This design was run with a modified .lib file in place of the original IHP SG13G2 PDK's. Gate delays, capacitances and power were changed (see the excerpt below), so these are not the results of the original IHP SG13G2. The PDK's .lef, .gds and wire RC files are unchanged.

[src/rtl/pll_ctrl_pkg.sv]
// Shared types and encodings for the EHXPLLL dynamic phase-shift controller.
package pll_ctrl_pkg;

  typedef enum logic [2:0] {
    ST_WAIT_LOCK,
    ST_IDLE,
    ST_SETUP,
    ST_PULSE,
    ST_GAP,
    ST_DONE
  } state_e;

  // PHASESEL[1:0] encodings of the EHXPLLL outputs
  localparam logic [1:0] SEL_CLKOS  = 2'd0;
  localparam logic [1:0] SEL_CLKOS2 = 2'd1;
  localparam logic [1:0] SEL_CLKOS3 = 2'd2;
  localparam logic [1:0] SEL_CLKOP  = 2'd3;

  localparam logic DIR_ADVANCE = 1'b0;
  localparam logic DIR_DELAY   = 1'b1;

  function automatic int unsigned max3(input int unsigned a, input int unsigned b,
                                       input int unsigned c);
    int unsigned m;
    m = a;
    if (b > m) m = b;
    if (c > m) m = c;
    return m;
  endfunction

endpackage

[src/rtl/pll_lock_sync.sv]
// Lock supervisor: synchronises PLL LOCK and holds the downstream reset low
// until lock has been continuously high for LOCK_STABLE cycles.
module pll_lock_sync
  import pll_ctrl_pkg::*;
#(
  parameter int unsigned LOCK_STABLE = 1024
) (
  input  logic clock,
  input  logic reset_n,
  input  logic pll_locked,
  output logic locked_sync,
  output logic domain_rst_n
);

  localparam int unsigned CW = $clog2(LOCK_STABLE + 1);
  localparam logic [CW-1:0] STABLE_MAX = CW'(LOCK_STABLE);

  logic          meta_d, meta_q;
  logic          sync_d, sync_q;
  logic [CW-1:0] cnt_d, cnt_q;
  logic          rel_d, rel_q;

  // Counter saturates at LOCK_STABLE; any low synced sample restarts it.
  always_comb begin
    meta_d = pll_locked;
    sync_d = meta_q;
    cnt_d  = '0;
    if (sync_q) begin
      cnt_d = (cnt_q == STABLE_MAX) ? cnt_q : cnt_q + CW'(1);
    end
    rel_d = (cnt_d == STABLE_MAX);
  end

  always_ff @(posedge clock or negedge reset_n) begin
    if (!reset_n) begin
      meta_q <= 1'b0;
      sync_q <= 1'b0;
      cnt_q  <= '0;
      rel_q  <= 1'b0;
    end else begin
      meta_q <= meta_d;
      sync_q <= sync_d;
      cnt_q  <= cnt_d;
      rel_q  <= rel_d;
    end
  end

  assign locked_sync  = sync_q;
  assign domain_rst_n = rel_q;

endmodule

[src/rtl/pll_phase_ctrl.sv]
// Sequencer for the ECP5 EHXPLLL dynamic phase-shift port, with lock supervision.
// Requests arrive over valid/ready; each step is a timed active-low PHASESTEP pulse.
module pll_phase_ctrl
  import pll_ctrl_pkg::*;
#(
  parameter int unsigned SETUP_CYC   = 4,
  parameter int unsigned PULSE_CYC   = 4,
  parameter int unsigned GAP_CYC     = 8,
  parameter int unsigned LOCK_STABLE = 1024,
  parameter int unsigned STEP_W      = 8
) (
  input  logic              clock,
  input  logic              reset_n,
  input  logic              pll_locked,
  input  logic              req_valid,
  output logic              req_ready,
  input  logic [1:0]        req_sel,
  input  logic              req_dir,
  input  logic [STEP_W-1:0] req_steps,
  output logic              busy,
  output logic              done,
  output logic              err,
  output logic [1:0]        phasesel,
  output logic              phasedir,
  output logic              phasestep,
  output logic              phaseloadreg,
  output logic              locked_sync,
  output logic              domain_rst_n
);

  localparam int unsigned CNT_W = $clog2(max3(SETUP_CYC, PULSE_CYC, GAP_CYC)) + 1;
  localparam logic [CNT_W-1:0] SETUP_LD = CNT_W'(SETUP_CYC - 1);
  localparam logic [CNT_W-1:0] PULSE_LD = CNT_W'(PULSE_CYC - 1);
  localparam logic [CNT_W-1:0] GAP_LD   = CNT_W'(GAP_CYC - 1);

  state_e            state_q;
  logic [CNT_W-1:0]  cyc_q;
  logic [STEP_W-1:0] rem_q;
  logic              ready_q;
  logic              busy_q;
  logic              done_q;
  logic              err_q;
  logic [1:0]        sel_q;
  logic              dir_q;
  logic              step_q;
  logic              in_step_seq;

  pll_lock_sync #(
    .LOCK_STABLE (LOCK_STABLE)
  ) u_lock_sync (
    .clock        (clock),
    .reset_n      (reset_n),
    .pll_locked   (pll_locked),
    .locked_sync  (locked_sync),
    .domain_rst_n (domain_rst_n)
  );

  assign in_step_seq = (state_q == ST_SETUP) || (state_q == ST_PULSE) || (state_q == ST_GAP);

  // Each state is entered with its outputs already set, so all outputs are registered.
  always_ff @(posedge clock or negedge reset_n) begin
    if (!reset_n) begin
      state_q <= ST_WAIT_LOCK;
      cyc_q   <= '0;
      rem_q   <= '0;
      ready_q <= 1'b0;
      busy_q  <= 1'b0;
      done_q  <= 1'b0;
      err_q   <= 1'b0;
      sel_q   <= SEL_CLKOS;
      dir_q   <= DIR_DELAY;
      step_q  <= 1'b1;
    end else begin
      done_q <= 1'b0;
      err_q  <= 1'b0;
      if (in_step_seq && !locked_sync) begin
        step_q  <= 1'b1;
        err_q   <= 1'b1;
        busy_q  <= 1'b0;
        state_q <= ST_WAIT_LOCK;
      end else begin
        case (state_q)
          ST_WAIT_LOCK: begin
            if (domain_rst_n) begin
              ready_q <= 1'b1;
              state_q <= ST_IDLE;
            end
          end
          ST_IDLE: begin
            // A completed handshake wins over a same-cycle lock loss; the
            // sequence states then report the loss through err.
            if (req_valid && ready_q) begin
              ready_q <= 1'b0;
              sel_q   <= req_sel;
              dir_q   <= req_dir;
              rem_q   <= req_steps;
              if (req_steps == '0) begin
                done_q  <= 1'b1;
                state_q <= ST_DONE;
              end else begin
                busy_q  <= 1'b1;
                cyc_q   <= SETUP_LD;
                state_q <= ST_SETUP;
              end
            end else if (!locked_sync) begin
              ready_q <= 1'b0;
              state_q <= ST_WAIT_LOCK;
            end
          end
          ST_SETUP: begin
            if (cyc_q == '0) begin
              step_q  <= 1'b0;
              cyc_q   <= PULSE_LD;
              state_q <= ST_PULSE;
            end else begin
              cyc_q <= cyc_q - CNT_W'(1);
            end
          end
          ST_PULSE: begin
            if (cyc_q == '0) begin
              step_q  <= 1'b1;
              rem_q   <= rem_q - STEP_W'(1);
              cyc_q   <= GAP_LD;
              state_q <= ST_GAP;
            end else begin
              cyc_q <= cyc_q - CNT_W'(1);
            end
          end
          ST_GAP: begin
            if (cyc_q == '0) begin
              if (rem_q != '0) begin
                step_q  <= 1'b0;
                cyc_q   <= PULSE_LD;
                state_q <= ST_PULSE;
              end else begin
                busy_q  <= 1'b0;
                done_q  <= 1'b1;
                state_q <= ST_DONE;
              end
            end else begin
              cyc_q <= cyc_q - CNT_W'(1);
            end
          end
          ST_DONE: begin
            ready_q <= locked_sync;
            state_q <= locked_sync ? ST_IDLE : ST_WAIT_LOCK;
          end
          default: begin
            ready_q <= 1'b0;
            busy_q  <= 1'b0;
            step_q  <= 1'b1;
            state_q <= ST_WAIT_LOCK;
          end
        endcase
      end
    end
  end

  assign req_ready    = ready_q;
  assign busy         = busy_q;
  assign done         = done_q;
  assign err          = err_q;
  assign phasesel     = sel_q;
  assign phasedir     = dir_q;
  assign phasestep    = step_q;
  assign phaseloadreg = 1'b1;

endmodule

[config.mk]
export PLATFORM = ihp-sg13g2
export DESIGN_NAME = pll_phase_ctrl
export DESIGN_NICKNAME = d
export VERILOG_FILES = /design/src/rtl/pll_ctrl_pkg.sv /design/src/rtl/pll_lock_sync.sv /design/src/rtl/pll_phase_ctrl.sv
export SDC_FILE = /design/constraint.sdc
export NUM_CORES = 1
export LEC_CHECK = 0
export ABC_AREA = 1
export BUFFER_PORTS_ARGS = -buffer_cell sg13g2_buf_2
export CORE_MARGIN = 22
export CORE_UTILIZATION = 45
export DETAILED_ROUTE_END_ITERATION = 6
export LIB_FILES = /design/modified/sg13g2_stdcell_typ_1p20V_25C.lib
export PLACE_DENSITY = 0.66
export SYNTH_ARGS = -nofsm -noshare
export SYNTH_HDL_FRONTEND = slang
export SYNTH_SLANG_ARGS = --single-unit
export TNS_END_PERCENT = 20
[constraint.sdc]
create_clock -name clock -period 2.05 [get_ports clock]
set_input_delay 0.1025 -clock clock [delete_from_list [all_inputs] [get_ports clock]]
set_output_delay 0.1025 -clock clock [all_outputs]
set_load 0.1 [all_outputs]
[ihp-sg13g2_excerpts/config.mk]
# Some lines of ihp-sg13g2/config.mk
# The design's config.mk overrides what is set with ?=.
export DONT_USE_CELLS += \
sg13g2_lgcp_1 \
sg13g2_sighold \
sg13g2_slgcp_1 \
sg13g2_dfrbp_2
export IO_PLACER_V ?= Metal2
export IO_PLACER_H ?= Metal3
export MIN_ROUTING_LAYER    ?= Metal2
export MAX_ROUTING_LAYER    ?= Metal5
[ihp-sg13g2_excerpts/tech.lef]
# Some lines of ihp-sg13g2/lef/sg13g2_tech.lef
LAYER Metal2
  TYPE ROUTING ;
  DIRECTION VERTICAL ;
  PITCH 0.48 ;
  WIDTH 0.20 ;
END Metal2
LAYER Metal3
  TYPE ROUTING ;
  DIRECTION HORIZONTAL ;
  PITCH 0.42 ;
  WIDTH 0.20 ;
END Metal3
LAYER Metal4
  TYPE ROUTING ;
  DIRECTION VERTICAL ;
  PITCH 0.48 ;
  WIDTH 0.20 ;
END Metal4
LAYER Metal5
  TYPE ROUTING ;
  DIRECTION HORIZONTAL ;
  PITCH 0.42 ;
  WIDTH 0.20 ;
END Metal5
# Some lines of ihp-sg13g2/lef/sg13g2_stdcell.lef
SITE CoreSite
  CLASS CORE ;
  SIZE 0.48 BY 3.78 ;
END CoreSite
[ihp-sg13g2_excerpts/setRC.tcl]
# Some lines of ihp-sg13g2/setRC.tcl
# Resistance in kohm and capacitance in pF, per um of wire. Final timing uses extracted values instead.
set_layer_rc -layer Metal2 -resistance 2.53519E-03 -capacitance 1.69121E-04
set_layer_rc -layer Metal3 -resistance 1.54329E-03 -capacitance 1.82832E-04
set_layer_rc -layer Metal4 -resistance 6.31424E-04 -capacitance 1.66454E-04
set_layer_rc -layer Metal5 -resistance 6.84051E-04 -capacitance 8.57431E-05
set_wire_rc -signal -resistance 2.07259E-03 -capacitance 1.73072E-04
set_wire_rc -clock -resistance 2.48603E-03 -capacitance 1.44812E-04
[ihp-sg13g2_excerpts/modified/cells.lib]
/* modified .lib (not the original values) */
/* An excerpt, not the whole library; the values are the modified ones that the flow read. Cells:
   for some kinds of gate, the type with the most total area after synthesis (run 1). It also covers
   part of the worst setup path after synthesis (run 1). Some of that path's arcs have their delay
   table, with only the index points near the path's slews and loads. Further tables are examples,
   with their first few index points only. Other cells, attributes and tables are omitted. */
/* /design/modified/sg13g2_stdcell_typ_1p20V_25C.lib (modified) */
library (sg13g2_stdcell_typ_1p20V_25C) {
  delay_model : table_lookup;
  capacitive_load_unit (1,pf);
  leakage_power_unit : "1pW";
  time_unit : "1ns";
  voltage_unit : "1V";
  nom_voltage : 1.2;
  power_lut_template (POWER_7x7ds1) {
    variable_1 : input_transition_time;
    variable_2 : total_output_net_capacitance;
  }
  lu_table_template (TIMING_DELAY_7x7ds1) {
    variable_1 : input_net_transition;
    variable_2 : total_output_net_capacitance;
  }
  power_lut_template (passive_POWER_7x1ds1) {
    variable_1 : input_transition_time;
  }
  cell (sg13g2_a21oi_1) {
    area : 9.072;
    cell_leakage_power : 81.2787;
    pin (Y) {
      direction : "output";
      function : "!((A1*A2)+B1)";
      timing () {
        related_pin : "A1";
        timing_sense : negative_unate;
        timing_type : combinational;
        cell_rise (TIMING_DELAY_7x7ds1) {
          index_1 ("0.0186, 0.0966");
          index_2 ("0.001, 0.0234, 0.039");
          values ( \
            "0.0520703, 0.19836, 0.298297", \
            "0.0806391, 0.23439, 0.334797" \
          );
        }
      }
      internal_power () {
        related_pin : "B1";
        rise_power (POWER_7x7ds1) {
          index_1 ("0.0186, 0.0966");
          index_2 ("0.001, 0.0234, 0.039");
          values ( \
            "0.00302055, 0.00362321, 0.00356762", \
            "0.00294049, 0.00328801, 0.00335271" \
          );
        }
      }
    }
    pin (A1) {
      direction : "input";
      capacitance : 0.00286322;
      rise_capacitance : 0.00283662;
      fall_capacitance : 0.00288982;
    }
    pin (A2) {
      direction : "input";
      capacitance : 0.00289702;
      rise_capacitance : 0.00294103;
      fall_capacitance : 0.002853;
    }
    pin (B1) {
      direction : "input";
      capacitance : 0.00273438;
      rise_capacitance : 0.00280136;
      fall_capacitance : 0.0026674;
    }
  }
  cell (sg13g2_and2_1) {
    area : 9.072;
    cell_leakage_power : 108.712;
    pin (X) {
      direction : "output";
      function : "(A*B)";
      timing () {
        related_pin : "A";
        timing_sense : positive_unate;
        timing_type : combinational;
        cell_rise (TIMING_DELAY_7x7ds1) {
          index_1 ("0.0186, 0.0966");
          index_2 ("0.001, 0.0234, 0.039");
          values ( \
            "0.119335, 0.243148, 0.321813", \
            "0.177277, 0.302841, 0.38137" \
          );
        }
      }
    }
    pin (A) {
      direction : "input";
      capacitance : 0.00249171;
      rise_capacitance : 0.00249348;
      fall_capacitance : 0.00248993;
    }
    pin (B) {
      direction : "input";
      capacitance : 0.0024854;
      rise_capacitance : 0.00253771;
      fall_capacitance : 0.00243309;
    }
  }
  cell (sg13g2_buf_1) {
    area : 7.2576;
    cell_leakage_power : 50.7458;
    pin (X) {
      direction : "output";
      function : "A";
      timing () {
        related_pin : "A";
        timing_sense : positive_unate;
        timing_type : combinational;
        cell_fall (TIMING_DELAY_7x7ds1) {
          index_1 ("0.0966, 0.174, 0.3294");
          index_2 ("0.0234, 0.039, 0.0648");
          values ( \
            "0.247317, 0.308128, 0.408074", \
            "0.284427, 0.345428, 0.44564", \
            "0.338585, 0.39942, 0.499744" \
          );
        }
      }
    }
    pin (A) {
      direction : "input";
      capacitance : 0.00203705;
      rise_capacitance : 0.00206346;
      fall_capacitance : 0.00201065;
    }
  }
  cell (sg13g2_dfrbpq_1) {
    area : 48.9888;
    cell_leakage_power : 255.258;
    pin (Q) {
      direction : "output";
      function : "IQ";
      timing () {
        related_pin : "CLK";
        timing_sense : non_unate;
        timing_type : rising_edge;
        cell_rise (TIMING_DELAY_7x7ds1) {
          index_1 ("0.0186, 0.0966");
          index_2 ("0.0648, 0.108, 0.18");
          values ( \
            "0.380518, 0.515601, 0.740671", \
            "0.42335, 0.558522, 0.783735" \
          );
        }
      }
    }
    pin (CLK) {
      direction : "input";
      capacitance : 0.00337901;
      rise_capacitance : 0.00362261;
      fall_capacitance : 0.00309481;
      internal_power () {
        rise_power (passive_POWER_7x1ds1) {
          index_1 ("0.0186, 0.0966, 0.174");
          values ( \
            "0.0182272, 0.0175898, 0.0176334" \
          );
        }
      }
    }
    pin (D) {
      direction : "input";
      capacitance : 0.00173194;
      rise_capacitance : 0.00171963;
      fall_capacitance : 0.00174426;
    }
    pin (RESET_B) {
      direction : "input";
      capacitance : 0.00620573;
      rise_capacitance : 0.00621784;
      fall_capacitance : 0.00619562;
    }
    ff (IQ,IQN) {
      clear : "RESET_B'";
      clocked_on : "CLK";
      next_state : "D";
    }
  }
  cell (sg13g2_inv_1) {
    area : 5.4432;
    cell_leakage_power : 33.3917;
    pin (Y) {
      direction : "output";
      function : "!(A)";
    }
    pin (A) {
      direction : "input";
      capacitance : 0.00295347;
      rise_capacitance : 0.00300678;
      fall_capacitance : 0.00290018;
    }
  }
  cell (sg13g2_inv_2) {
    area : 7.2576;
    pin (Y) {
      direction : "output";
      function : "!(A)";
      timing () {
        related_pin : "A";
        timing_sense : negative_unate;
        timing_type : combinational;
        cell_fall (TIMING_DELAY_7x7ds1) {
          index_1 ("0.3294, 0.6408, 1.263");
          index_2 ("0.001, 0.0468, 0.078");
          values ( \
            "0.0771239, 0.288683, 0.370389", \
            "0.0983789, 0.395795, 0.506771", \
            "0.126343, 0.544085, 0.703107" \
          );
        }
      }
    }
    pin (A) {
      direction : "input";
      capacitance : 0.00584513;
      rise_capacitance : 0.00594969;
      fall_capacitance : 0.00574055;
    }
  }
  cell (sg13g2_mux2_1) {
    area : 18.144;
    cell_leakage_power : 128.096;
    pin (X) {
      direction : "output";
      function : "(!S*A0)+(S*A1)";
      timing () {
        related_pin : "A0";
        timing_sense : positive_unate;
        timing_type : combinational;
        cell_rise (TIMING_DELAY_7x7ds1) {
          index_1 ("0.0186, 0.0966");
          index_2 ("0.001, 0.0234");
          values ( \
            "0.0754296, 0.142855", \
            "0.109336, 0.177079" \
          );
        }
      }
    }
    pin (A0) {
      direction : "input";
      capacitance : 0.0030308;
      rise_capacitance : 0.00307708;
      fall_capacitance : 0.00298451;
    }
    pin (A1) {
      direction : "input";
      capacitance : 0.00314422;
      rise_capacitance : 0.00319032;
      fall_capacitance : 0.00309813;
    }
    pin (S) {
      direction : "input";
      capacitance : 0.00550484;
      rise_capacitance : 0.00555528;
      fall_capacitance : 0.00545439;
    }
  }
  cell (sg13g2_nand2_1) {
    area : 7.2576;
    cell_leakage_power : 52.8096;
    pin (Y) {
      direction : "output";
      function : "!(A*B)";
    }
    pin (A) {
      direction : "input";
      capacitance : 0.00308795;
      rise_capacitance : 0.00313257;
      fall_capacitance : 0.00304332;
    }
    pin (B) {
      direction : "input";
      capacitance : 0.00318659;
      rise_capacitance : 0.00331275;
      fall_capacitance : 0.00306041;
    }
  }
  cell (sg13g2_nand2b_1) {
    area : 9.072;
    pin (Y) {
      direction : "output";
      function : "!(!A_N*B)";
      timing () {
        related_pin : "A_N";
        timing_sense : positive_unate;
        timing_type : combinational;
        cell_rise (TIMING_DELAY_7x7ds1) {
          index_1 ("0.0966, 0.174, 0.3294");
          index_2 ("0.001, 0.0234, 0.039");
          values ( \
            "0.1162, 0.20602, 0.265462", \
            "0.144806, 0.235447, 0.294796", \
            "0.185114, 0.278801, 0.338031" \
          );
        }
      }
    }
    pin (A_N) {
      direction : "input";
      capacitance : 0.00239913;
      rise_capacitance : 0.00243115;
      fall_capacitance : 0.00236712;
    }
    pin (B) {
      direction : "input";
      capacitance : 0.00323715;
      rise_capacitance : 0.00336377;
      fall_capacitance : 0.00311053;
    }
  }
  cell (sg13g2_nor2_1) {
    area : 7.2576;
    cell_leakage_power : 43.1202;
    pin (Y) {
      direction : "output";
      function : "!(A+B)";
      timing () {
        related_pin : "A";
        timing_sense : negative_unate;
        timing_type : combinational;
        cell_fall (TIMING_DELAY_7x7ds1) {
          index_1 ("0.0186, 0.0966");
          index_2 ("0.001, 0.0234");
          values ( \
            "0.0266558, 0.0812591", \
            "0.0545229, 0.130642" \
          );
        }
      }
      timing () {
        related_pin : "B";
        timing_sense : negative_unate;
        timing_type : combinational;
        cell_rise (TIMING_DELAY_7x7ds1) {
          index_1 ("0.0186, 0.0966");
          index_2 ("0.001, 0.0234");
          values ( \
            "0.0375703, 0.177957", \
            "0.0618174, 0.215379" \
          );
        }
      }
      internal_power () {
        related_pin : "B";
        rise_power (POWER_7x7ds1) {
          index_1 ("0.0186, 0.0966");
          index_2 ("0.001, 0.0234");
          values ( \
            "0.00380024, 0.00451104", \
            "0.00365832, 0.00408012" \
          );
        }
      }
    }
    pin (A) {
      direction : "input";
      capacitance : 0.00340556;
      rise_capacitance : 0.00337364;
      fall_capacitance : 0.00343748;
    }
    pin (B) {
      direction : "input";
      capacitance : 0.00326935;
      rise_capacitance : 0.0033519;
      fall_capacitance : 0.00318678;
    }
  }
  cell (sg13g2_o21ai_1) {
    area : 9.072;
    cell_leakage_power : 115.242;
    pin (Y) {
      direction : "output";
      function : "!((A1+A2)*B1)";
      timing () {
        related_pin : "A1";
        timing_sense : negative_unate;
        timing_type : combinational;
        cell_rise (TIMING_DELAY_7x7ds1) {
          index_1 ("0.0186, 0.0966, 0.174");
          index_2 ("0.001, 0.0234, 0.039");
          values ( \
            "0.113631, 0.380166, 0.562673", \
            "0.162092, 0.435254, 0.618242", \
            "0.193603, 0.4824, 0.666058" \
          );
        }
      }
    }
    pin (A1) {
      direction : "input";
      capacitance : 0.00414701;
      rise_capacitance : 0.00426094;
      fall_capacitance : 0.00403307;
    }
    pin (A2) {
      direction : "input";
      capacitance : 0.00410894;
      rise_capacitance : 0.00433887;
      fall_capacitance : 0.003879;
    }
    pin (B1) {
      direction : "input";
      capacitance : 0.00394784;
      rise_capacitance : 0.00405853;
      fall_capacitance : 0.00383716;
    }
  }
  cell (sg13g2_tiehi) {
    area : 7.2576;
    cell_leakage_power : 41.8076;
    pin (L_HI) {
      direction : "output";
      function : "1";
    }
  }
  cell (sg13g2_xnor2_1) {
    area : 14.5152;
    cell_leakage_power : 165.552;
    pin (Y) {
      direction : "output";
      function : "!(A^B)";
      timing () {
        related_pin : "A";
        timing_sense : non_unate;
        timing_type : combinational;
        cell_rise (TIMING_DELAY_7x7ds1) {
          index_1 ("0.0186, 0.0966, 0.174");
          index_2 ("0.001, 0.0234");
          values ( \
            "0.0777864, 0.266573", \
            "0.117171, 0.312574", \
            "0.141637, 0.352305" \
          );
        }
      }
    }
    pin (A) {
      direction : "input";
      capacitance : 0.00545314;
      rise_capacitance : 0.00548533;
      fall_capacitance : 0.00542094;
    }
    pin (B) {
      direction : "input";
      capacitance : 0.00493566;
      rise_capacitance : 0.00495632;
      fall_capacitance : 0.004915;
    }
  }
}
(results with the modified .lib)
[Cells and area after synthesis (run 1), for the excerpt's cell types]
Cells by type
  dfrbpq_1: number 37, area 1812.6 um2
  nor2_1: number 43, area 312.1 um2
  a21oi_1: number 27, area 244.9 um2
  inv_1: number 41, area 223.2 um2
  nand2_1: number 22, area 159.7 um2
  o21ai_1: number 11, area 99.8 um2
  mux2_1: number 3, area 54.4 um2
  nand2b_1: number 6, area 54.4 um2
  and2_1: number 2, area 18.1 um2
  buf_1: number 2, area 14.5 um2
  inv_2: number 2, area 14.5 um2
  xnor2_1: number 1, area 14.5 um2
  tiehi: number 1, area 7.3 um2
  types not in the excerpt (14): number 63, area 691.1 um2
  total: number 261, area 3721.1 um2

[Worst setup path after synthesis (run 1), arc by arc]
Ideal clock, no wire load.
Start of the path
  path type: register -> register
  launch clock arrival: 0.0000 ns
Arc by arc
  dfrbpq_1: timing arc CLK->Q, edge in and out rise->rise, slew at the input 0.0000 ns, fanout 6, load capacitance 0.1221 pF, cell delay 0.5494 ns
  inv_2: timing arc A->Y, edge in and out rise->fall, slew at the input 0.5638 ns, fanout 6, load capacitance 0.0184 pF, cell delay 0.1981 ns
  buf_1: timing arc A->X, edge in and out fall->fall, slew at the input 0.1612 ns, fanout 10, load capacitance 0.0359 pF, cell delay 0.3270 ns
  nor3_1: timing arc A->Y, edge in and out fall->rise, slew at the input 0.2056 ns, fanout 2, load capacitance 0.0052 pF, cell delay 0.1716 ns
  nand2b_1: timing arc A_N->Y, edge in and out rise->rise, slew at the input 0.1238 ns, fanout 2, load capacitance 0.0068 pF, cell delay 0.1494 ns
  nor2_1: timing arc A->Y, edge in and out rise->fall, slew at the input 0.0665 ns, fanout 1, load capacitance 0.0032 pF, cell delay 0.0504 ns
  nor2_1: timing arc B->Y, edge in and out fall->rise, slew at the input 0.0335 ns, fanout 1, load capacitance 0.0034 pF, cell delay 0.0572 ns
  nor2_1: timing arc B->Y, edge in and out rise->fall, slew at the input 0.0921 ns, fanout 1, load capacitance 0.0017 pF, cell delay 0.0471 ns
At the end point
  data arrival time: 1.5502 ns
  required time: 1.9116 ns
  path slack: 0.3614 ns

(results with the modified .lib)
==> impl_metrics.ini, run 1 <==
[setup_path]
critical-path-slowest-cell = sg13g2_buf_1
required_ps = 2350
timing.setup.critical_path_class = flop to flop
crit_path_start_kind = flop
crit_path_start = state_q[1]
critPathArrivalTime_ps = 1990
r2r_start = state_q[1]
cp_num_buf_inv = 4
critical_path.cell_chain = inv_1 -> nor3_2 -> buf_1 -> buf_1 -> o21ai_1 -> a21oi_1 -> a21oi_1 -> inv_1
crit_path_largest_cell_delay_ps = 320
end_kind = flop
critical_path_peak_fanout = 7
path_delay_family = buffers and inverters

[synth]
synth_area_leaders = sg13g2_dfrbpq_1 (49%), sg13g2_nor2_1 (8.4%), sg13g2_a21oi_1 (6.6%)
largest_family_of_logic_cells_by_synthesized_area = simple AND/OR/NAND/NOR gates
seq_area_frac_synth = 0.487
syn-num-nets = 276
synth.top_cell.area_share = 0.487
mappedNetlistArea_um2 = 3720
yosys_warnings = 1
ys_types = 27
compound_gate_fraction_of_synth_area = 0.117
yosys_register_bits = 37
synthSimpleGateAreaFrac = 0.299
synthCells = 261
syn_avg_cell_area_um2 = 14.3
largest_area_contributor_in_the_synthesized_netlist = sg13g2_dfrbpq_1
postSynth.topFlopCell = sg13g2_dfrbpq_1
synth_mux_area_frac = 0.0146
synth_xor_area_frac = 0.00390

[global_route]
globalRouteTotalUtil = 0.0507
antenna_found_initial = 0
wire_length_of_the_first_global_routing_pass_mm = 10.1
global_route.overflow_total = 0
grt_max_degree = 9
first_global_vias = 1864

[sta]
worst-slew-pin-transition_ps = 439
setup_tns_ps = 0
final.setup_skew_ps = 4.99
rsz0062_at_grt = no
final_max_slew_viol_count = 0
post-route-min-period_ps = 1700
drv_fanout = 0
maxSlewHeadroom = 0.825
fmax_mhz = 590
finalHoldViolations = 0
final-setup-viol-count = 0
fin_crit_sh = 0.827

[clocking]
clkLatencyLatePin_ps = 430
clkTransAtPathRegs_ps = 70
clock_tree.htree_level_count = 3
numClockSinks = 37
max_clock_buf_depth = 2
post_cts.repair.setup_buffers = 0
cts-buffers-inserted = 9
cts.root.buffer_cell = sg13g2_buf_4
tritoncts = built

[drt]
detail_route.wl_per_cell_um = 19.8
routed-via-count = 1766
initialDrtViolationCount = 75
post_drt_via_cell_ratio = 5.70
drt.antenna.violating_nets = 0
drt_first_pass_iters = 4
remaining_drc_errors = 0
routed_wire_length_mm = 6.12

[finish]
syn2layout_area_growth_pct = 14.2
fin_nets = 324
final_util = 0.539
num_antenna_cells = 0
layout-drive-gt1-share = 0.206

[status]
status = finished clean

[power]
swShare = 0.0961
vdd_drop_max_uv = 5290
power_frac_clock = 0.251
comb_power_share = 0.033
total_leakage_power_nw = 167
power.internal_mw = 1.99
switchingPower_mw = 0.211
sequentialPowerShare = 0.716
p_per_area_nw_per_um2 = 517

[floorplan]
placementRows = 23
die_area_um2 = 18200
die_x_um = 135
dieHeight_um = 135
initial_core_util = 0.472
well_tap_cells = 0
placeableCoreArea_um2 = 7890
pin_count = 26

[placed_design]
dp_hpwl_mm = 4.75
buffer_ports.inserted = 24
place.gp.congestion = 0.498

[run]
max_cap_violations = 0

[hold_path]
hold_path.class = input pin to asynchronous set/reset pin
[layout by cell type, fill, tap and decap left out]
master,instances
sg13g2_nand2_2,6
sg13g2_nor2_1,43
sg13g2_buf_2,24
sg13g2_a22oi_1,5
sg13g2_nor2b_1,7
sg13g2_nand2b_1,6
sg13g2_buf_1,11
sg13g2_o21ai_1,11
sg13g2_nand4_1,1
sg13g2_dfrbpq_1,37
sg13g2_inv_1,41
sg13g2_mux2_1,3
sg13g2_and2_1,2
sg13g2_nand3b_1,1
sg13g2_nor3_2,7
sg13g2_nand2b_2,1
sg13g2_nor4_1,3
sg13g2_nor3_1,9
sg13g2_dlygate4sd3_1,5
sg13g2_nor2_2,10
sg13g2_inv_4,2
sg13g2_a21oi_1,27
sg13g2_tiehi,1
sg13g2_a21o_1,3
sg13g2_nand2_1,22
sg13g2_nand3_1,7
sg13g2_inv_2,2
sg13g2_xnor2_1,1
sg13g2_buf_4,12
[path summary, 6_finish.rpt]
path	to	slack [ps]	cells after the start
hold / removal	u_lock_sync.cnt_q[0]	30	1
min in group clock	rem_q[2]	30	4
setup / recovery	rem_q[7]	350	8
hold reg to reg	u_lock_sync.locked_sync	230	0
max in group asynchronous	err	1430	2
setup reg to reg	rem_q[7]	350	8
[final cells by class]
| cell class | instances | area (µm²) |
|---|---|---|
| multi-input cells | 175 | 1620 |
| tie cells | 1 | 7.26 |
| flip-flops and latches | 37 | 1810 |
| fillers | 460 | 3640 |
| repair buffers | 40 | 379 |
| inverters | 45 | 259 |
| clock buffers | 12 | 174 |
[cell usage after synthesis (all sizes together), types with 2 or more instances]
cell,instances
a21oi,27
nand3,7
mux2,3
nor3,16
inv,45
dfrbpq,37
and2,2
a21o,3
a22oi,5
o21ai,11
nor4,3
nor2,53
nand2b,7
buf,3
nand2,28
nor2b,7
[registers in the layout, summed over array words and instances (netlist names)]
name,cells
cyc_q,4
busy,1
state_q,3
phasestep,1
phasesel,2
u_lock_sync.locked_sync,1
u_lock_sync.cnt_q,11
rem_q,8
u_lock_sync.meta_q,1
u_lock_sync.domain_rst_n,1
done,1
req_ready,1
phasedir,1
err,1
[metal layers]
layer	track usage	vias to the layer above	wire length (µm)
Metal4	0	0	70
Metal2	0.123	793	3090
Metal3	0.0846	12	2970
Metal5	0	-	0
Metal1	-	961	-
[worst register-to-register path, stage by stage, from the launching register on]
cell             delay, ps
sg13g2_dfrbpq_1        310
sg13g2_inv_1           140
sg13g2_nor3_2          170
sg13g2_buf_1           320
sg13g2_buf_1           280
sg13g2_o21ai_1         130
sg13g2_a21oi_1         100
sg13g2_a21oi_1          50
sg13g2_inv_1            50
[cell families after synthesis]
group	count (synthesis)
xor+xnor	1
simple gates	125
flops	37
mux	3
buf+inv	48
other cells	1
compound gates	46
[power groups by stage]
| stage | clock network, mW | logic [mW] | registers (mW) |
|---|---|---|---|
| after CTS | 0.570 | 0.0716 | 1.57 |
| final | 0.553 | 0.0729 | 1.57 |
| after floorplan | 0 | 0.0261 | 1.61 |
| after global routing | 0.603 | 0.0787 | 1.57 |
| after detailed placement | 0 | 0.0637 | 1.61 |
| after global placement | 0 | 0.0641 | 1.61 |
[what timing repair did]
item | 4_1_cts | 5_1_grt
gates resized for setup | 0 | 0
hold endpoints to repair | 4 | 1
hold buffers | 4 | 1
[per-stage QoR]
stage	instances	hold WS, ps	instance area (µm²)	total power, mW	setup slack, ps
4_1_cts	309	13.7	4230	2.21	371
5_1_grt	310	10.2	4250	2.25	213
3_3_place_gp	293	209	4000	1.67	452
2_1_floorplan	261	139	3720	1.64	361
3_5_place_dp	293	210	4000	1.67	408
6_report	310	32.8	4250	2.20	355
Power figures use the tool's default switching activity.
==> run 2, diff against run 1 <==
- ABC_AREA: 1 -> 0
- PLACE_DENSITY: 0.66 -> 0.69
- clock period: 2.05 -> 1.5 ns (I/O delays scaled with it)
(results with the modified .lib)
==> impl_metrics.ini, run 2 <==
[finish]
layout-drive-gt1-share = 0.185
num_antenna_cells = 0
fin_nets = 362
register_with_the_most_flip_flops = u_lock_sync.cnt_q
final_design_area_no_fill_um2 = 4860
layout.cells.most_common_list = sg13g2_buf_1 (54), sg13g2_buf_2 (35), sg13g2_dfrbpq_1 (34)
top_regs = u_lock_sync.cnt_q (11), rem_q (8), cyc_q (4)
layout_commonest_cell = sg13g2_buf_1
syn2layout_area_growth_pct = 26.6
largest_reg_flops = 11

[synth]
yosys_warnings = 1
synth.top_cell.area_share = 0.472
mappedNetlistArea_um2 = 3840
yosysMostFrequentCell = sg13g2_dfrbpq_1
syn_avg_cell_area_um2 = 15.2
synth_common_cells = sg13g2_dfrbpq_1 (37), sg13g2_nor2_1 (31), sg13g2_o21ai_1 (27)
synth_area_leaders = sg13g2_dfrbpq_1 (47%), sg13g2_o21ai_1 (6.4%), sg13g2_nor2_1 (5.9%)
syn-num-nets = 267
synthCells = 252
seq_area_frac_synth = 0.472
largest_area_contributor_in_the_synthesized_netlist = sg13g2_dfrbpq_1
yosys_register_bits = 37
postSynth.topFlopCell = sg13g2_dfrbpq_1
ys_types = 32

[clocking]
cts-buffers-inserted = 9
max_clock_buf_depth = 2
cts.root.buffer_cell = sg13g2_buf_4
clkTransAtPathRegs_ps = 90
clock_tree.htree_level_count = 3
clkLatencyLatePin_ps = 440
tritoncts = built
numClockSinks = 37

[sta]
post-route-min-period_ps = 1640
worst-slew-pin-transition_ps = 437
final-setup-viol-count = 17
drv_fanout = 0
final.hold.worst_slack_ps = 44.4
finalHoldViolations = 0
final.setup_skew_ps = 13.7
maxSlewHeadroom = 0.826
rsz0062_at_grt = yes
fmax_mhz = 610
final_max_slew_viol_count = 0
post-route-worst-setup-slack_ps = -138
fin_crit_sh = 1.09

[hold_path]
hold_path.class = input pin to flop

[power]
vdd_drop_max_uv = 7020
total_leakage_power_nw = 167
p_per_area_nw_per_um2 = 644

[drt]
routed-via-count = 2091
drt.antenna.violating_nets = 0
initialDrtViolationCount = 157
remaining_drc_errors = 0
post_drt_via_cell_ratio = 5.94
drt_first_pass_iters = 4
routed_wire_length_mm = 7.41
detail_route.wl_per_cell_um = 21.1

[global_route]
wire_length_of_the_first_global_routing_pass_mm = 11.5
grt_max_degree = 9
globalRouteTotalUtil = 0.0569
global_route.overflow_total = 0
antenna_found_initial = 0
first_global_vias = 2018

[floorplan]
pin_count = 26
die_area_um2 = 18600
placeableCoreArea_um2 = 8360
die_x_um = 136
initial_core_util = 0.459
well_tap_cells = 0
placementRows = 24
dieHeight_um = 136

[placed_design]
detailed_place.area_um2 = 4460
buffer_ports.inserted = 24
dp_hpwl_mm = 5.67
place.gp.congestion = 0.464

[setup_path]
critical_path.cell_chain = nand2b_2 -> o21ai_1 -> buf_2 -> o21ai_1 -> o21ai_1
cp_num_buf_inv = 1
critPathArrivalTime_ps = 1910
critical_path_peak_fanout = 5
critical-path-slowest-cell = sg13g2_o21ai_1
path_delay_family = compound AO/OA/AOI/OAI gates
critical_path.most_common_cell = sg13g2_o21ai_1
required_ps = 1770
timing.setup.critical_path_class = flop to flop
crit_path_start_kind = flop
end_kind = flop
crit_path_largest_cell_delay_ps = 350

[status]
status = complete, but fails checks
violations = negative setup slack

[run]
max_cap_violations = 0
-- run 2: worst register-to-register path, stage by stage, from the launching register on --
cell             delay, ps
sg13g2_dfrbpq_1        230
sg13g2_nand2b_2        150
sg13g2_o21ai_1         350
sg13g2_buf_2           310
sg13g2_o21ai_1         210
sg13g2_o21ai_1         230
-- run 2: cell families after synthesis --
family,after synthesis,synth area share
and+or+nand+nor,99,0.231
AOI/OAI and AO/OA,61,0.162
buffers and inverters,39,0.0719
DFF,37,0.472
xor gates and xnor gates,10,0.0378
muxes,5,0.0236
other,1,0.00189
-- run 2: metrics by stage --
step / setup WS, ps / setup TNS, ps / util / cells / power, mW
after CTS: -106 / -894 / 0.575 / 350 / 3.13
after global routing: -244 / -3170 / 0.581 / 352 / 3.19
after global placement: -97.1 / -771 / 0.534 / 326 / 2.31
after floorplan: -111 / -649 / - / 252 / 2.25
after detailed placement: -151 / -1200 / 0.534 / 326 / 2.31
final: -138 / -1230 / 0.581 / 352 / 3.13
-- run 2: what timing repair did --
| action | in CTS | in global routing |
|---|---|---|
| setup buffers | 1 | 1 |
| pin swaps | 3 | 5 |
| resized for setup | 6 | 7 |
| gates cloned | 0 | 0 |
| endpoints found under the hold margin | 8 | 1 |
| setup endpoints to repair | 17 | 25 |
| hold buffers | 7 | 1 |
-- run 2: power by group --
part           switching, mW  internal (mW)
combinational         0.0555         0.0706
sequential           0.00394           2.15
clock                  0.271          0.571
-- run 2: worst paths after layout --
kind | start | to | slack (ps) | depth (start not counted)
worst min-delay path | req_steps[3] | rem_q[3] | 40 | 3
worst min register to register | u_lock_sync.meta_q | u_lock_sync.locked_sync | 230 | 0
min in group asynchronous | reset_n | u_lock_sync.meta_q | 620 | 2
max in group asynchronous | reset_n | u_lock_sync.cnt_q[10] | 290 | 3
worst max-delay path | state_q[0] | cyc_q[0] | -140 | 5
worst max register to register | state_q[0] | cyc_q[0] | -140 | 5
-- run 2: layout make-up --
class	instances	area, µm²
flip-flops and latches	37	1820
repair buffers	98	911
clock buffers	16	203
fillers	452	3500
inverters	25	138
tie cells	1	7.26
multi-input cells	175	1780
-- run 2: metal layers --
metal,vias to the layer above,GRT usage,wire length (µm)
Metal2,943,0.149,3970
Metal3,60,0.0863,3070
Metal5,-,0,8
Metal4,2,0,367
Metal1,1086,-,-
==> run 3, diff against run 2 <==
- SKIP_CTS_REPAIR_TIMING: not set -> 1
- TNS_END_PERCENT: 20 -> not set
(results with the modified .lib)
==> impl_metrics.ini, run 3 (synthesis gave the netlist of run 2 again) <==
[drt]
remaining_drc_errors = 0
detail_route.wl_per_cell_um = 20.5
routed_wire_length_mm = 7.34
post_drt_via_cell_ratio = 5.64
routed-via-count = 2019
drt_first_pass_iters = 4
drt.antenna.violating_nets = 0
initialDrtViolationCount = 103
dr_wl_metal4_um = 216
wl_metal2_mm = 4.17
wl_metal3_mm = 2.95

[floorplan]
die_x_um = 136
pin_count = 26
placementRows = 24
well_tap_cells = 0
initial_core_util = 0.459
dieHeight_um = 136
die_area_um2 = 18600
placeableCoreArea_um2 = 8360

[sta]
fmax_mhz = 604
worst-slew-pin-transition_ps = 378
finalHoldViolations = 0
post-route-worst-setup-slack_ps = -157
final_max_slew_viol_count = 0
post-route-min-period_ps = 1660
fin_crit_sh = 1.10
final-setup-viol-count = 17
final.setup_skew_ps = 23.0
maxSlewHeadroom = 0.849
rsz0062_at_grt = yes
drv_fanout = 0

[setup_path]
critical_path_peak_fanout = 8
crit_path_largest_cell_delay_ps = 260
required_ps = 1810
crit_path_start_kind = flop
critical-path-slowest-cell = sg13g2_dfrbpq_2
timing.setup.critical_path_class = flop to flop
critical_path.cell_chain = nand2b_2 -> o21ai_1 -> buf_1 -> a22oi_1 -> buf_8 -> and2_1 -> a21o_1
end_kind = flop
critPathArrivalTime_ps = 1970

[finish]
syn2layout_area_growth_pct = 26.2
register_with_the_most_flip_flops = u_lock_sync.cnt_q
final_design_area_no_fill_um2 = 4840
instances_no_fill = 358
layout-drive-gt1-share = 0.187
final_util = 0.579
layout.cells.most_common_list = sg13g2_buf_1 (64), sg13g2_buf_2 (36), sg13g2_nor2_1 (31)
layout_commonest_cell = sg13g2_buf_1
final.fill_count = 475
largest_reg_flops = 11
fin_nets = 368
num_antenna_cells = 0
top_regs = u_lock_sync.cnt_q (11), rem_q (8), cyc_q (4)

[clocking]
max_clock_buf_depth = 2
clkTransAtPathRegs_ps = 100
clkLatencyLatePin_ps = 440
clock_tree.htree_level_count = 3
cts.root.buffer_cell = sg13g2_buf_4
numClockSinks = 37
cts-buffers-inserted = 9
tritoncts = built

[status]
status = complete, but fails checks
violations = negative setup slack

[hold_path]
hold_path.class = input pin to asynchronous set/reset pin

[placed_design]
buffer_ports.inserted = 24
place.gp.congestion = 0.471
placedCellCount = 332
dp_hpwl_mm = 5.67
detailed_place.area_um2 = 4470

[global_route]
wire_length_of_the_first_global_routing_pass_mm = 11.4
grt_max_degree = 9
antenna_found_initial = 0
first_global_vias = 1971
globalRouteTotalUtil = 0.0560
global_route.overflow_total = 0

[power]
p_per_area_nw_per_um2 = 643
vdd_drop_max_uv = 10100
total_leakage_power_nw = 164

[run]
max_cap_violations = 0
run 3: cell types whose count changed in the layout (fill, tap and decap cells not counted), sizes merged:
cell         previous run  this run
buf                   106       115
dlygate4sd3             8         5
run 3: final timing paths:
check / slack, ps / cells past startpoint / end / from
worst min-delay path: 40 / 1 / u_lock_sync.cnt_q[8] / reset_n
worst min register to register: 230 / 0 / u_lock_sync.locked_sync / u_lock_sync.meta_q
worst max register to register: -160 / 7 / rem_q[4] / state_q[0]
worst max-delay path: -160 / 7 / rem_q[4] / state_q[0]
min in group clock: 110 / 4 / rem_q[0] / req_steps[0]
max in group asynchronous: 1040 / 2 / done / reset_n
run 3: per-stage QoR:
step | power [mW] | TNS (ps) | setup slack (ps) | hold slack (ps)
2_1_floorplan | 2.25 | -575 | -111 | 111
3_3_place_gp | 2.32 | -614 | -95.1 | 211
3_5_place_dp | 2.32 | -964 | -117 | 210
4_1_cts | 3.11 | -1710 | -172 | -238
5_1_grt | 3.18 | -3590 | -252 | 37.4
6_report | 3.11 | -1580 | -157 | 43.6
run 3: area by class of cell:
cell class,count,area [µm²],area share
Inverter,25,138,0.0285
Multi-Input combinational cell,175,1770,0.364
Clock buffer,16,203,0.0419
Tie cell,1,7.26,0.00150
Sequential cell,37,1830,0.377
Timing Repair Buffer,104,905,0.187
run 3: where the power goes:
group	total, mW	internal [mW]	switching [mW]
clock	0.831	0.571	0.260
combinational	0.121	0.0658	0.0551
sequential	2.16	2.16	0.00375
total	3.11	2.79	0.318
run 3: worst max-delay path, delay by kind of cell (launching register included):
| kind | cells | cell delay (ps) |
|---|---|---|
| compound gates | 3 | 510 |
| buf+inv | 2 | 460 |
| flops | 1 | 260 |
| simple gates | 2 | 290 |
run 3: routing by layer:
metal | vias up | global-route usage | part of all wire
Metal5 | - | 0 | 0
Metal2 | 872 | 0.153 | 0.57
Metal1 | 1102 | - | -
Metal3 | 45 | 0.0806 | 0.40
Metal4 | 0 | 0 | 0.029
